$ cat config.mk
export PLATFORM = ihp-sg13g2
export DESIGN_NAME = ping_pong_monitor
export DESIGN_NICKNAME = d
export VERILOG_FILES = /design/src/rtl/ppm_pkg.sv /design/src/rtl/ppm_next_calc.sv /design/src/rtl/ping_pong_monitor.sv
export SDC_FILE = /design/constraint.sdc
export NUM_CORES = 1
export LEC_CHECK = 0
export ABC_AREA = 1
export BUFFER_PORTS_ARGS = -buffer_cell sg13g2_buf_4
export CAP_MARGIN = 30
export CORE_MARGIN = 17
export CORE_UTILIZATION = 50
export CTS_CLUSTER_DIAMETER = 60
export CTS_CLUSTER_SIZE = 6
export DETAILED_ROUTE_END_ITERATION = 7
export PLACE_DENSITY = 0.8
export SLEW_MARGIN = 10
export SYNTH_ARGS = -nofsm -noshare
export SYNTH_HDL_FRONTEND = slang
export SYNTH_SLANG_ARGS = --single-unit
$ cat constraint.sdc
create_clock -name count_clk -period 1.4 [get_ports count_clk]
set_clock_uncertainty 0.1 [all_clocks]
set_input_delay 0.21 -clock count_clk [delete_from_list [all_inputs] [get_ports count_clk]]
set_output_delay 0.21 -clock count_clk [all_outputs]
set_load 0.01 [all_outputs]
$ cat src/rtl/ppm_pkg.sv
`default_nettype none
// ============================================================================
// Module      : ppm_pkg
// Description : Shared types and constants for the ping-pong counter monitor.
//               Monitor state encoding, first-error codes and the event
//               classes a checked transition can fall into.
// Revision    : 1.0 - initial release
// ============================================================================
package ppm_pkg;

    typedef enum logic [1:0] {
        S_INIT  = 2'd0,     // no previous sample held
        S_TRACK = 2'd1,     // checking every transition
        S_ERR   = 2'd2      // error latched, counts frozen
    } ppm_state_t;

    localparam logic [1:0] ERR_NONE  = 2'b00;
    localparam logic [1:0] ERR_STEP  = 2'b01;
    localparam logic [1:0] ERR_RANGE = 2'b10;
    localparam logic [1:0] ERR_DIR   = 2'b11;

    typedef enum logic [2:0] {
        EV_NONE   = 3'd0,
        EV_STEP   = 3'd1,
        EV_BOUNCE = 3'd2,
        EV_FLIP   = 3'd3,
        EV_HOLD   = 3'd4
    } ppm_event_t;

endpackage
`default_nettype wire

$ cat src/rtl/ppm_next_calc.sv
`default_nettype none
// ============================================================================
// Module      : ppm_next_calc
// Description : Combinational successor calculator. From the previous sample
//               (value p, direction d) and the controls in effect it gives the
//               normal next value/direction, the flip next value/direction and
//               the hold / at-bound / strictly-inside flags.
// Ports       : i_prev_out, i_prev_dir, i_prev_en, i_prev_max, i_prev_min in;
//               o_nrm_val/o_nrm_dir, o_flip_val/o_flip_dir, o_hold,
//               o_at_bound, o_inside out.
// Revision    : 1.0 - initial release
// ============================================================================
module ppm_next_calc
    import ppm_pkg::*;
#(
    parameter int WIDTH = 4
) (
    input  logic [WIDTH-1:0] i_prev_out,
    input  logic             i_prev_dir,
    input  logic             i_prev_en,
    input  logic [WIDTH-1:0] i_prev_max,
    input  logic [WIDTH-1:0] i_prev_min,
    output logic [WIDTH:0]   o_nrm_val,
    output logic             o_nrm_dir,
    output logic [WIDTH:0]   o_flip_val,
    output logic             o_flip_dir,
    output logic             o_hold,
    output logic             o_at_bound,
    output logic             o_inside
);

    localparam logic [WIDTH:0] c_one = (WIDTH+1)'(1);

    // One extra bit so p+1 never wraps to 0; p-1 from 0 lands on a value
    // with the top bit set, which can never equal a zero-extended sample.
    logic [WIDTH:0] w_p;
    logic [WIDTH:0] w_inc;
    logic [WIDTH:0] w_dec;

    assign w_p   = {1'b0, i_prev_out};
    assign w_inc = w_p + c_one;
    assign w_dec = w_p - c_one;

    assign o_hold   = !i_prev_en || (i_prev_max <= i_prev_min) ||
                      (i_prev_out < i_prev_min) || (i_prev_out > i_prev_max);
    assign o_inside = (i_prev_out > i_prev_min) && (i_prev_out < i_prev_max);
    assign o_at_bound = i_prev_dir ? (i_prev_out >= i_prev_max)
                                   : (i_prev_out <= i_prev_min);

    always_comb begin
        o_nrm_val = w_inc;
        o_nrm_dir = 1'b1;
        if (i_prev_dir) begin
            o_nrm_val = o_at_bound ? w_dec : w_inc;
            o_nrm_dir = !o_at_bound;
        end else begin
            o_nrm_val = o_at_bound ? w_inc : w_dec;
            o_nrm_dir = o_at_bound;
        end
    end

    // A flip reverses direction and moves one step the new way.
    assign o_flip_val = i_prev_dir ? w_dec : w_inc;
    assign o_flip_dir = !i_prev_dir;

endmodule
`default_nettype wire

$ cat src/rtl/ping_pong_monitor.sv
`default_nettype none
// ============================================================================
// Module      : ping_pong_monitor
// Description : Passive checker on a ping-pong counter output. Each count_clk
//               edge the current out/direction is checked against the previous
//               sample and the previous controls, classified as step, bounce,
//               flip or hold, and any illegal transition latches a sticky
//               first-error code.
// Ports       : count_clk, filtered_rst (async, active-high), ctr_rst_n,
//               enable, max, min, out, direction in;
//               synced, step_p, bounce_p, flip_p, hold_p, bounce_cnt,
//               flip_cnt, err, err_code out.
// Config      : PPM_EVENT_CNT_EN - when defined, bounce_cnt/flip_cnt are
//               saturating counters; otherwise both are tied to 0.
// Revision    : 1.0 - initial release
// ============================================================================
module ping_pong_monitor
    import ppm_pkg::*;
#(
    parameter int WIDTH = 4,
    parameter int CNT_W = 8
) (
    input  logic             count_clk,
    input  logic             filtered_rst,
    input  logic             ctr_rst_n,
    input  logic             enable,
    input  logic [WIDTH-1:0] max,
    input  logic [WIDTH-1:0] min,
    input  logic [WIDTH-1:0] out,
    input  logic             direction,
    output logic             synced,
    output logic             step_p,
    output logic             bounce_p,
    output logic             flip_p,
    output logic             hold_p,
    output logic [CNT_W-1:0] bounce_cnt,
    output logic [CNT_W-1:0] flip_cnt,
    output logic             err,
    output logic [1:0]       err_code
);

    ppm_state_t       r_state;
    ppm_state_t       w_next_state;
    ppm_event_t       w_event;
    logic [1:0]       w_err_code_new;
    logic             w_err_hit;

    logic [WIDTH-1:0] r_prev_out;
    logic             r_prev_dir;
    logic             r_prev_en;
    logic [WIDTH-1:0] r_prev_max;
    logic [WIDTH-1:0] r_prev_min;

    logic [WIDTH:0]   w_nrm_val;
    logic             w_nrm_dir;
    logic [WIDTH:0]   w_flip_val;
    logic             w_flip_dir;
    logic             w_hold;
    logic             w_at_bound;
    logic             w_inside;
    logic [WIDTH:0]   w_out_ext;

    logic             r_synced;
    logic             r_step_p;
    logic             r_bounce_p;
    logic             r_flip_p;
    logic             r_hold_p;
    logic             r_err;
    logic [1:0]       r_err_code;

    assign w_out_ext = {1'b0, out};

    ppm_next_calc #(
        .WIDTH (WIDTH)
    ) u_next_calc (
        .i_prev_out (r_prev_out),
        .i_prev_dir (r_prev_dir),
        .i_prev_en  (r_prev_en),
        .i_prev_max (r_prev_max),
        .i_prev_min (r_prev_min),
        .o_nrm_val  (w_nrm_val),
        .o_nrm_dir  (w_nrm_dir),
        .o_flip_val (w_flip_val),
        .o_flip_dir (w_flip_dir),
        .o_hold     (w_hold),
        .o_at_bound (w_at_bound),
        .o_inside   (w_inside)
    );

    // ---------------- state register ----------------
    always_ff @(posedge count_clk or posedge filtered_rst) begin
        if (filtered_rst) begin
            r_state <= S_INIT;
        end else begin
            r_state <= w_next_state;
        end
    end

    // ---------------- next-state logic ----------------
    always_comb begin
        w_next_state = r_state;
        if (!ctr_rst_n) begin
            w_next_state = S_INIT;
        end else begin
            case (r_state)
                S_INIT:  w_next_state = S_TRACK;
                S_TRACK: w_next_state = w_err_hit ? S_ERR : S_TRACK;
                S_ERR:   w_next_state = S_ERR;
                default: w_next_state = S_INIT;
            endcase
        end
    end

    // ---------------- output / classification logic ----------------
    // Only a tracking edge with the counter out of reset is classified, so a
    // re-sync edge never reports an event or latches an error.
    always_comb begin
        w_event        = EV_NONE;
        w_err_code_new = ERR_NONE;
        if (ctr_rst_n && (r_state == S_TRACK)) begin
            if (w_hold) begin
                if ((out == r_prev_out) && (direction == r_prev_dir)) begin
                    w_event = EV_HOLD;
                end else begin
                    w_err_code_new = ERR_STEP;
                end
            end else if ((out < r_prev_min) || (out > r_prev_max)) begin
                w_err_code_new = ERR_RANGE;
            end else if ((w_out_ext == w_nrm_val) && (direction == w_nrm_dir)) begin
                // A flip at a bound produces the same value as a bounce.
                w_event = w_at_bound ? EV_BOUNCE : EV_STEP;
            end else if (w_inside && (w_out_ext == w_flip_val) &&
                         (direction == w_flip_dir)) begin
                w_event = EV_FLIP;
            end else if ((w_out_ext == w_nrm_val) ||
                         (w_inside && (w_out_ext == w_flip_val))) begin
                w_err_code_new = ERR_DIR;
            end else begin
                w_err_code_new = ERR_STEP;
            end
        end
    end

    assign w_err_hit = (w_err_code_new != ERR_NONE);

    // ---------------- previous-sample capture ----------------
    always_ff @(posedge count_clk or posedge filtered_rst) begin
        if (filtered_rst) begin
            r_prev_out <= '0;
            r_prev_dir <= 1'b0;
            r_prev_en  <= 1'b0;
            r_prev_max <= '0;
            r_prev_min <= '0;
        end else if (ctr_rst_n && (r_state != S_ERR)) begin
            r_prev_out <= out;
            r_prev_dir <= direction;
            r_prev_en  <= enable;
            r_prev_max <= max;
            r_prev_min <= min;
        end
    end

    // ---------------- registered outputs ----------------
    always_ff @(posedge count_clk or posedge filtered_rst) begin
        if (filtered_rst) begin
            r_synced   <= 1'b0;
            r_step_p   <= 1'b0;
            r_bounce_p <= 1'b0;
            r_flip_p   <= 1'b0;
            r_hold_p   <= 1'b0;
            r_err      <= 1'b0;
            r_err_code <= ERR_NONE;
        end else begin
            r_step_p   <= (w_event == EV_STEP);
            r_bounce_p <= (w_event == EV_BOUNCE);
            r_flip_p   <= (w_event == EV_FLIP);
            r_hold_p   <= (w_event == EV_HOLD);
            if (!ctr_rst_n) begin
                r_synced   <= 1'b0;
                r_err      <= 1'b0;
                r_err_code <= ERR_NONE;
            end else begin
                r_synced <= (r_state != S_INIT);
                // Errors are only raised while tracking, and tracking ends on
                // the first one, so this always records the first error.
                if (w_err_hit) begin
                    r_err      <= 1'b1;
                    r_err_code <= w_err_code_new;
                end
            end
        end
    end

    assign synced   = r_synced;
    assign step_p   = r_step_p;
    assign bounce_p = r_bounce_p;
    assign flip_p   = r_flip_p;
    assign hold_p   = r_hold_p;
    assign err      = r_err;
    assign err_code = r_err_code;

    // ---------------- optional event counters ----------------
`ifdef PPM_EVENT_CNT_EN
    localparam logic [CNT_W-1:0] c_cnt_one = CNT_W'(1);

    logic [CNT_W-1:0] r_bounce_cnt;
    logic [CNT_W-1:0] r_flip_cnt;

    always_ff @(posedge count_clk or posedge filtered_rst) begin
        if (filtered_rst) begin
            r_bounce_cnt <= '0;
            r_flip_cnt   <= '0;
        end else begin
            if ((w_event == EV_BOUNCE) && (r_bounce_cnt != '1)) begin
                r_bounce_cnt <= r_bounce_cnt + c_cnt_one;
            end
            if ((w_event == EV_FLIP) && (r_flip_cnt != '1)) begin
                r_flip_cnt <= r_flip_cnt + c_cnt_one;
            end
        end
    end

    assign bounce_cnt = r_bounce_cnt;
    assign flip_cnt   = r_flip_cnt;
`else
    assign bounce_cnt = '0;
    assign flip_cnt   = '0;
`endif

endmodule
`default_nettype wire

==> results of run 1 <==
stage by stage:
step | utilization | cells | total power (µW) | TNS [ns]
floorplan | - | 244 | 1410 | 0
global placement | 0.663 | 304 | 1560 | -0.796
detailed placement | 0.663 | 304 | 1580 | -1.34
CTS | 0.700 | 317 | 1900 | -0.806
global route | 0.716 | 324 | 2040 | -2.78
finish | 0.716 | 324 | 1940 | -1.67
flip-flops by register name, summed over array words and instances (netlist names), 2 cells and up:
signal	cells
r_prev_min	4
r_prev_max	4
r_state	2
r_prev_out	4
err_code	2
per-layer routing:
metal / global-route usage / up-vias
Metal1: - / 910
Metal2: 0.197 / 727
Metal3: 0.0979 / 80
Metal4: 0.00581 / 0
Metal5: 0 / -
cells by family after synthesis:
family	count (synthesis)	synth area share
AND/OR/NAND/NOR	109	0.308
XOR/XNOR	12	0.0586
other	1	0.00244
buffers and inverters	47	0.119
AO/OA/AOI/OAI	36	0.117
flip-flops	24	0.395
how the worst min path moves through the flow:
stage | start | endpoint | slack, ns
after floorplan | r_state[1] | r_state[0] | 0.16
after global placement | r_state[1] | r_state[0] | 0.17
after detailed placement | r_state[1] | r_state[0] | 0.17
after CTS | enable | r_prev_en | 0.09
after global routing | enable | r_prev_en | 0.09
final | enable | r_prev_en | 0.09
synthesized netlist by cell type (4+ instances only):
cell	n	area, µm²
o21ai_1	12	109
nand2_1	43	312
a22oi_1	6	65.1
nor3_1	4	36.3
a21oi_1	16	145
buf_1	18	131
xnor2_1	8	116
nor2_1	24	174
nor2b_1	6	54.4
nand3_1	10	90.7
nand2_2	9	98.0
dfrbpq_1	24	1180
xor2_1	4	58.1
inv_1	22	120
final cells by class:
type / instances / area (µm²) / area share
Sequential cell: 24 / 1190 / 0.301
Clock buffer: 5 / 72.6 / 0.0184
Tie cell: 16 / 116 / 0.0294
Inverter: 26 / 158 / 0.0399
Multi-Input combinational cell: 157 / 1510 / 0.382
Timing Repair Buffer: 96 / 905 / 0.229
critical path, cell delays in order, from the launching register on:
cell and delay, ns:
dfrbpq_2 0.21, buf_2 0.09, xor2_1 0.12, nor2_2 0.06
nand2_2 0.05, nand3_1 0.15, nor2b_1 0.09, nand2b_1 0.11
or2_1 0.13, nand2_1 0.04, nand3_1 0.10, nand2_2 0.05
nand2_2 0.08, nand2_2 0.06, nor2b_2 0.04, nor2_1 0.05
timing repair:
action | 4_1_cts | 5_1_grt
gates resized for setup | 23 | 8
endpoints found under the hold margin | 0 | 0
pin swaps | 13 | 12
setup buffers | 8 | 8
setup endpoints to repair | 8 | 8
power groups by stage:
stage	Combinational [µW]	Sequential [µW]	Clock [µW]
after floorplan	356	1050	0
after global placement	505	1060	0
after detailed placement	519	1060	0
after CTS	562	1060	275
after global routing	681	1060	299
final	608	1060	272
==> results.yml, run 1 <==
clocking:
  cts_buffer_depth: 2
  numCtsBuffers: 5
  htreeDepth: 2
  clk_latency_ns: 0.19
  cts_tree: "done"
  clk_pin_slew_ns: 0.05
  clock-sinks: 24
  root_buffer: "buf_4"
  cts_hold_buf: 0
final_layout:
  layout.nets: 343
  antenna_cells: 0
  fin_area_um2: 3950
  final_common_cell: "buf_1"
  drive_above_1_share: 0.253
  fillers: 271
  area_growth_pct: 32.9
  final_cell_mix: "buf_1 (64), nand2_1 (31), buf_4 (30)"
drt:
  drt_iter0_drc: 106
  wl_metal3_um: 2420
  routed.top_layer: "Metal4"
  metal2Wirelength_um: 3230
  final_antenna_net_count: 0
  avgRoutedWirePerCell_um: 18.9
  vias_per_cell: 5.30
  vias: 1717
  wirelength_um: 6130
  route.metal4.wl_um: 476
  dr.pass1.iters: 4
  drc: 0
worst_setup_path:
  crit_fanout: 5
  crit_required_ns: 1.37
  cp_data_arrival_time_ns: 1.63
  rrSetupSlack_ns: -0.26
  rr_worst_depth: 15
  r2r-start: "r_prev_out[2]"
  crit_type: "register to register"
  end_kind: "register"
  worstSetupStartpoint: "r_prev_out[2]"
  worstReg2RegEnd: "r_state[1]"
  crit_path_start_kind: "register"
  setup.worst_path.end: "r_state[1]"
floorplanning:
  core_area_um2: 5520
  start_util: 0.539
  dieHeight_um: 111
  taps: 0
  die-area_um2: 12300
  rows: 19
  die_w_um: 111
  ios: 41
synthesis:
  synth_warnings: 1
  ys.flop_type: "dfrbpq_1"
  synth.distinct_cells: 29
  synth-seq-cells: 24
  yosysSeqAreaShare: 0.395
  syn_avg_cell_area_um2: 13.0
  synth_cells: 229
  synth_area_um2: 2970
timing:
  finalCriticalPeriod_ns: 1.66
  drv_fanout: 0
  drv_slew: 0
  fmaxAchievable_ghz: 0.603
  hold_ws_ns: 0.0921
  rsz0062_at_grt: "true"
  hold_viol_final: 0
  fin_ws_ns: -0.258
  finalCritPeriodShare: 1.18
  finalSetupViolations: 8
  worstMarginPinSlew_ns: 0.223
  relSlewSlack: 0.911
min_path:
  hold_depth: 3
  hp-class: "input port to register"
pwr:
  p_comb_frac: 0.314
  peakVddDrop_v: 0.00600
  clockPowerShare: 0.140
  switching_share: 0.267
  p_leak_uw: 0.123
  p_int_uw: 1420
  seqPwrFrac: 0.546
  powerDensity_nw_per_um2: 490
  p_sw_uw: 517
global_route:
  grt_usage: 0.0718
  grt_max_degree: 9
  overflow: 0
  grt_pass1_vias: 1705
  grt_pass1_wl_um: 9990
  antenna_found_initial: 0
placement:
  dp.final_hpwl_um: 4800
  numPortBuffers: 24
  gp_congestion: 0.509
  place_area_um2: 3660
  dp_slack_ns: -0.225
run_status:
  violations: "negative setup slack"
  status: "finished, violations left"
run:
  drv_cap: 0
Note: power is estimated with default switching activity, not from simulation.
==> run 2, diff against run 1 <==
- PLACE_DENSITY: 0.8 -> 0.78
- SYNTH_HIERARCHICAL: unset -> 1
==> results.yml, run 2 <==
drt:
  vias: 1870
  metal2Wirelength_um: 3840
  final_antenna_net_count: 0
  dr.pass1.iters: 4
  wl_metal3_um: 2790
  drt_iter0_drc: 109
  vias_per_cell: 5.05
  drc: 0
  avgRoutedWirePerCell_um: 18.6
  route.metal4.wl_um: 249
  wirelength_um: 6880
synthesis:
  yosysMostFrequentCell: "nand2_1"
  synth.distinct_cells: 25
  ys_top_cells_by_area: "dfrbpq_1 (35%), nand2_1 (12%), mux2_1 (6.4%)"
  ys.flop_type: "dfrbpq_1"
  synth.top_cell.area_share: 0.347
  netlist_top_cells_count: "nand2_1 (57), nor2_1 (28), inv_1 (26)"
  syn_avg_cell_area_um2: 12.4
  synth_cells: 272
  synth_area_um2: 3380
  synth_top_cell_by_area: "dfrbpq_1"
  yosysSeqAreaShare: 0.347
  synth-seq-cells: 24
  synth_warnings: 4
clocking:
  clk_latency_ns: 0.19
  cts_tree: "done"
  clock-sinks: 24
  htreeDepth: 2
  cts_buffer_depth: 2
  clk_pin_slew_ns: 0.05
  root_buffer: "buf_4"
  numCtsBuffers: 5
global_route:
  grt_usage: 0.0707
  grt_max_degree: 9
  grt_pass1_wl_um: 11100
  antenna_found_initial: 0
  grt_pass1_vias: 1860
  overflow: 0
pwr:
  p_comb_frac: 0.372
  p_leak_uw: 0.150
  clockPowerShare: 0.137
  seqPwrFrac: 0.490
  peakVddDrop_v: 0.00630
  powerDensity_nw_per_um2: 493
  switching_share: 0.289
  p_int_uw: 1540
  p_sw_uw: 626
floorplanning:
  rows: 21
  core_area_um2: 6480
  taps: 0
  start_util: 0.522
  die-area_um2: 13500
  ios: 41
  die_w_um: 116
  dieHeight_um: 116
timing:
  setup_tns_ns: -3.64
  finalSetupViolations: 9
  rsz0062_at_grt: "true"
  hold_viol_final: 0
  finalCritPeriodShare: 1.36
  drv_slew: 0
  relSlewSlack: 0.903
  drv_fanout: 0
  fin_ws_ns: -0.498
  worstMarginPinSlew_ns: 0.242
  fmaxAchievable_ghz: 0.527
  finalCriticalPeriod_ns: 1.90
min_path:
  hp-class: "input port to register"
  hold_depth: 3
placement:
  dp_slack_ns: -0.478
  dp_cells: 348
  gp_congestion: 0.521
  numPortBuffers: 24
  dp.final_hpwl_um: 5620
final_layout:
  fin_cells: 370
  final_common_cell: "buf_1"
  reg.largest.list: "r_prev_max x4, r_prev_min x4, r_prev_out x4"
  final_util: 0.678
  layout.nets: 387
  area_growth_pct: 29.8
  drive_above_1_share: 0.241
  antenna_cells: 0
  final_cell_mix: "buf_1 (69), nand2_1 (46), buf_4 (29)"
worst_setup_path:
  rrSetupSlack_ns: -0.50
  end_kind: "register"
  crit_required_ns: 1.37
  crit_type: "register to register"
  rr_worst_depth: 20
  crit_fanout: 6
  crit_path_start_kind: "register"
  cp_data_arrival_time_ns: 1.87
run_status:
  violations: "negative setup slack"
  status: "finished, violations left"
run:
  drv_cap: 0
run 2: changes by cell type after synthesis, sizes merged, moves of 2 or more:
cell,previous run,this run
a21oi,16,9
a221oi,2,0
buf,21,19
nand3,10,16
a22oi,6,2
inv,26,36
nor2,26,34
mux2,0,12
nand2,52,68
xor2,4,6
run 2: kinds of logic (layout without fill, tap and decap cells):
family / after synthesis / in the layout / synth area share
and+or+nand+nor: 141 / 141 / 0.350
xor gates and xnor gates: 15 / 15 / 0.0643
other: 1 / 16 / 0.00214
DFF: 24 / 24 / 0.347
buffers and inverters: 55 / 138 / 0.106
AOI/OAI and AO/OA: 24 / 24 / 0.0654
muxes: 12 / 12 / 0.0643
run 2: timing repair:
action,4_1_cts,5_1_grt
pin swaps,15,17
setup buffers,13,2
gates resized for setup,16,6
hold buffers,0,0
setup endpoints to repair,9,9
run 2: stage by stage:
stage	total power, µW	hold WS, ns	instance area [µm²]
CTS	2150	0.0768	4360
global route	2290	0.0812	4390
finish	2160	0.0873	4390
detailed placement	1790	0.184	4130
floorplan	1550	0.164	3510
global placement	1760	0.173	4130
run 2: routing by layer:
metal	vias up	global-route usage	share of wire
Metal2	787	0.197	0.56
Metal4	0	0	0.036
Metal5	-	0	0
Metal3	38	0.0993	0.41
Metal1	1045	-	-
run 2: area by class of cell:
type / instances / area (µm²)
inverters: 36 / 229
repair buffers: 95 / 871
tie cells: 16 / 116
fillers: 365 / 2090
clock buffers: 7 / 87.1
flip-flops and latches: 24 / 1190
multi-input cells: 192 / 1900
run 2: worst paths after layout:
path / from / end
setup / recovery: r_prev_min[3] / err_code[1]
hold / removal: ctr_rst_n / r_state[0]
setup reg to reg: r_prev_min[3] / err_code[1]
hold reg to reg: err / err
max in group asynchronous: filtered_rst / r_prev_en
min in group asynchronous: filtered_rst / r_prev_min[3]
run 2: power by group through the flow:
stage / Sequential [µW] / Clock, µW / Combinational, µW
2_1_floorplan: 1080 / 0 / 469
3_3_place_gp: 1060 / 0 / 701
3_5_place_dp: 1070 / 0 / 726
4_1_cts: 1060 / 301 / 788
5_1_grt: 1070 / 325 / 897
6_report: 1060 / 297 / 806
run 2: critical path: stages (launching register included):
cell and delay, ns:
dfrbpq_2 0.21, xor2_1 0.11, nor2_2 0.09, nand2_2 0.06
nand2_2 0.04, nand3_1 0.09, buf_2 0.12, nand2_2 0.05
nand2_2 0.05, nand2_2 0.03, inv_2 0.04, nand2_2 0.03
nand3_1 0.11, nor2b_2 0.07, nand3_1 0.14, nand3_1 0.07
nand2_1 0.07, nand2_2 0.05, buf_2 0.08, nand4_1 0.11
nand2_1 0.05
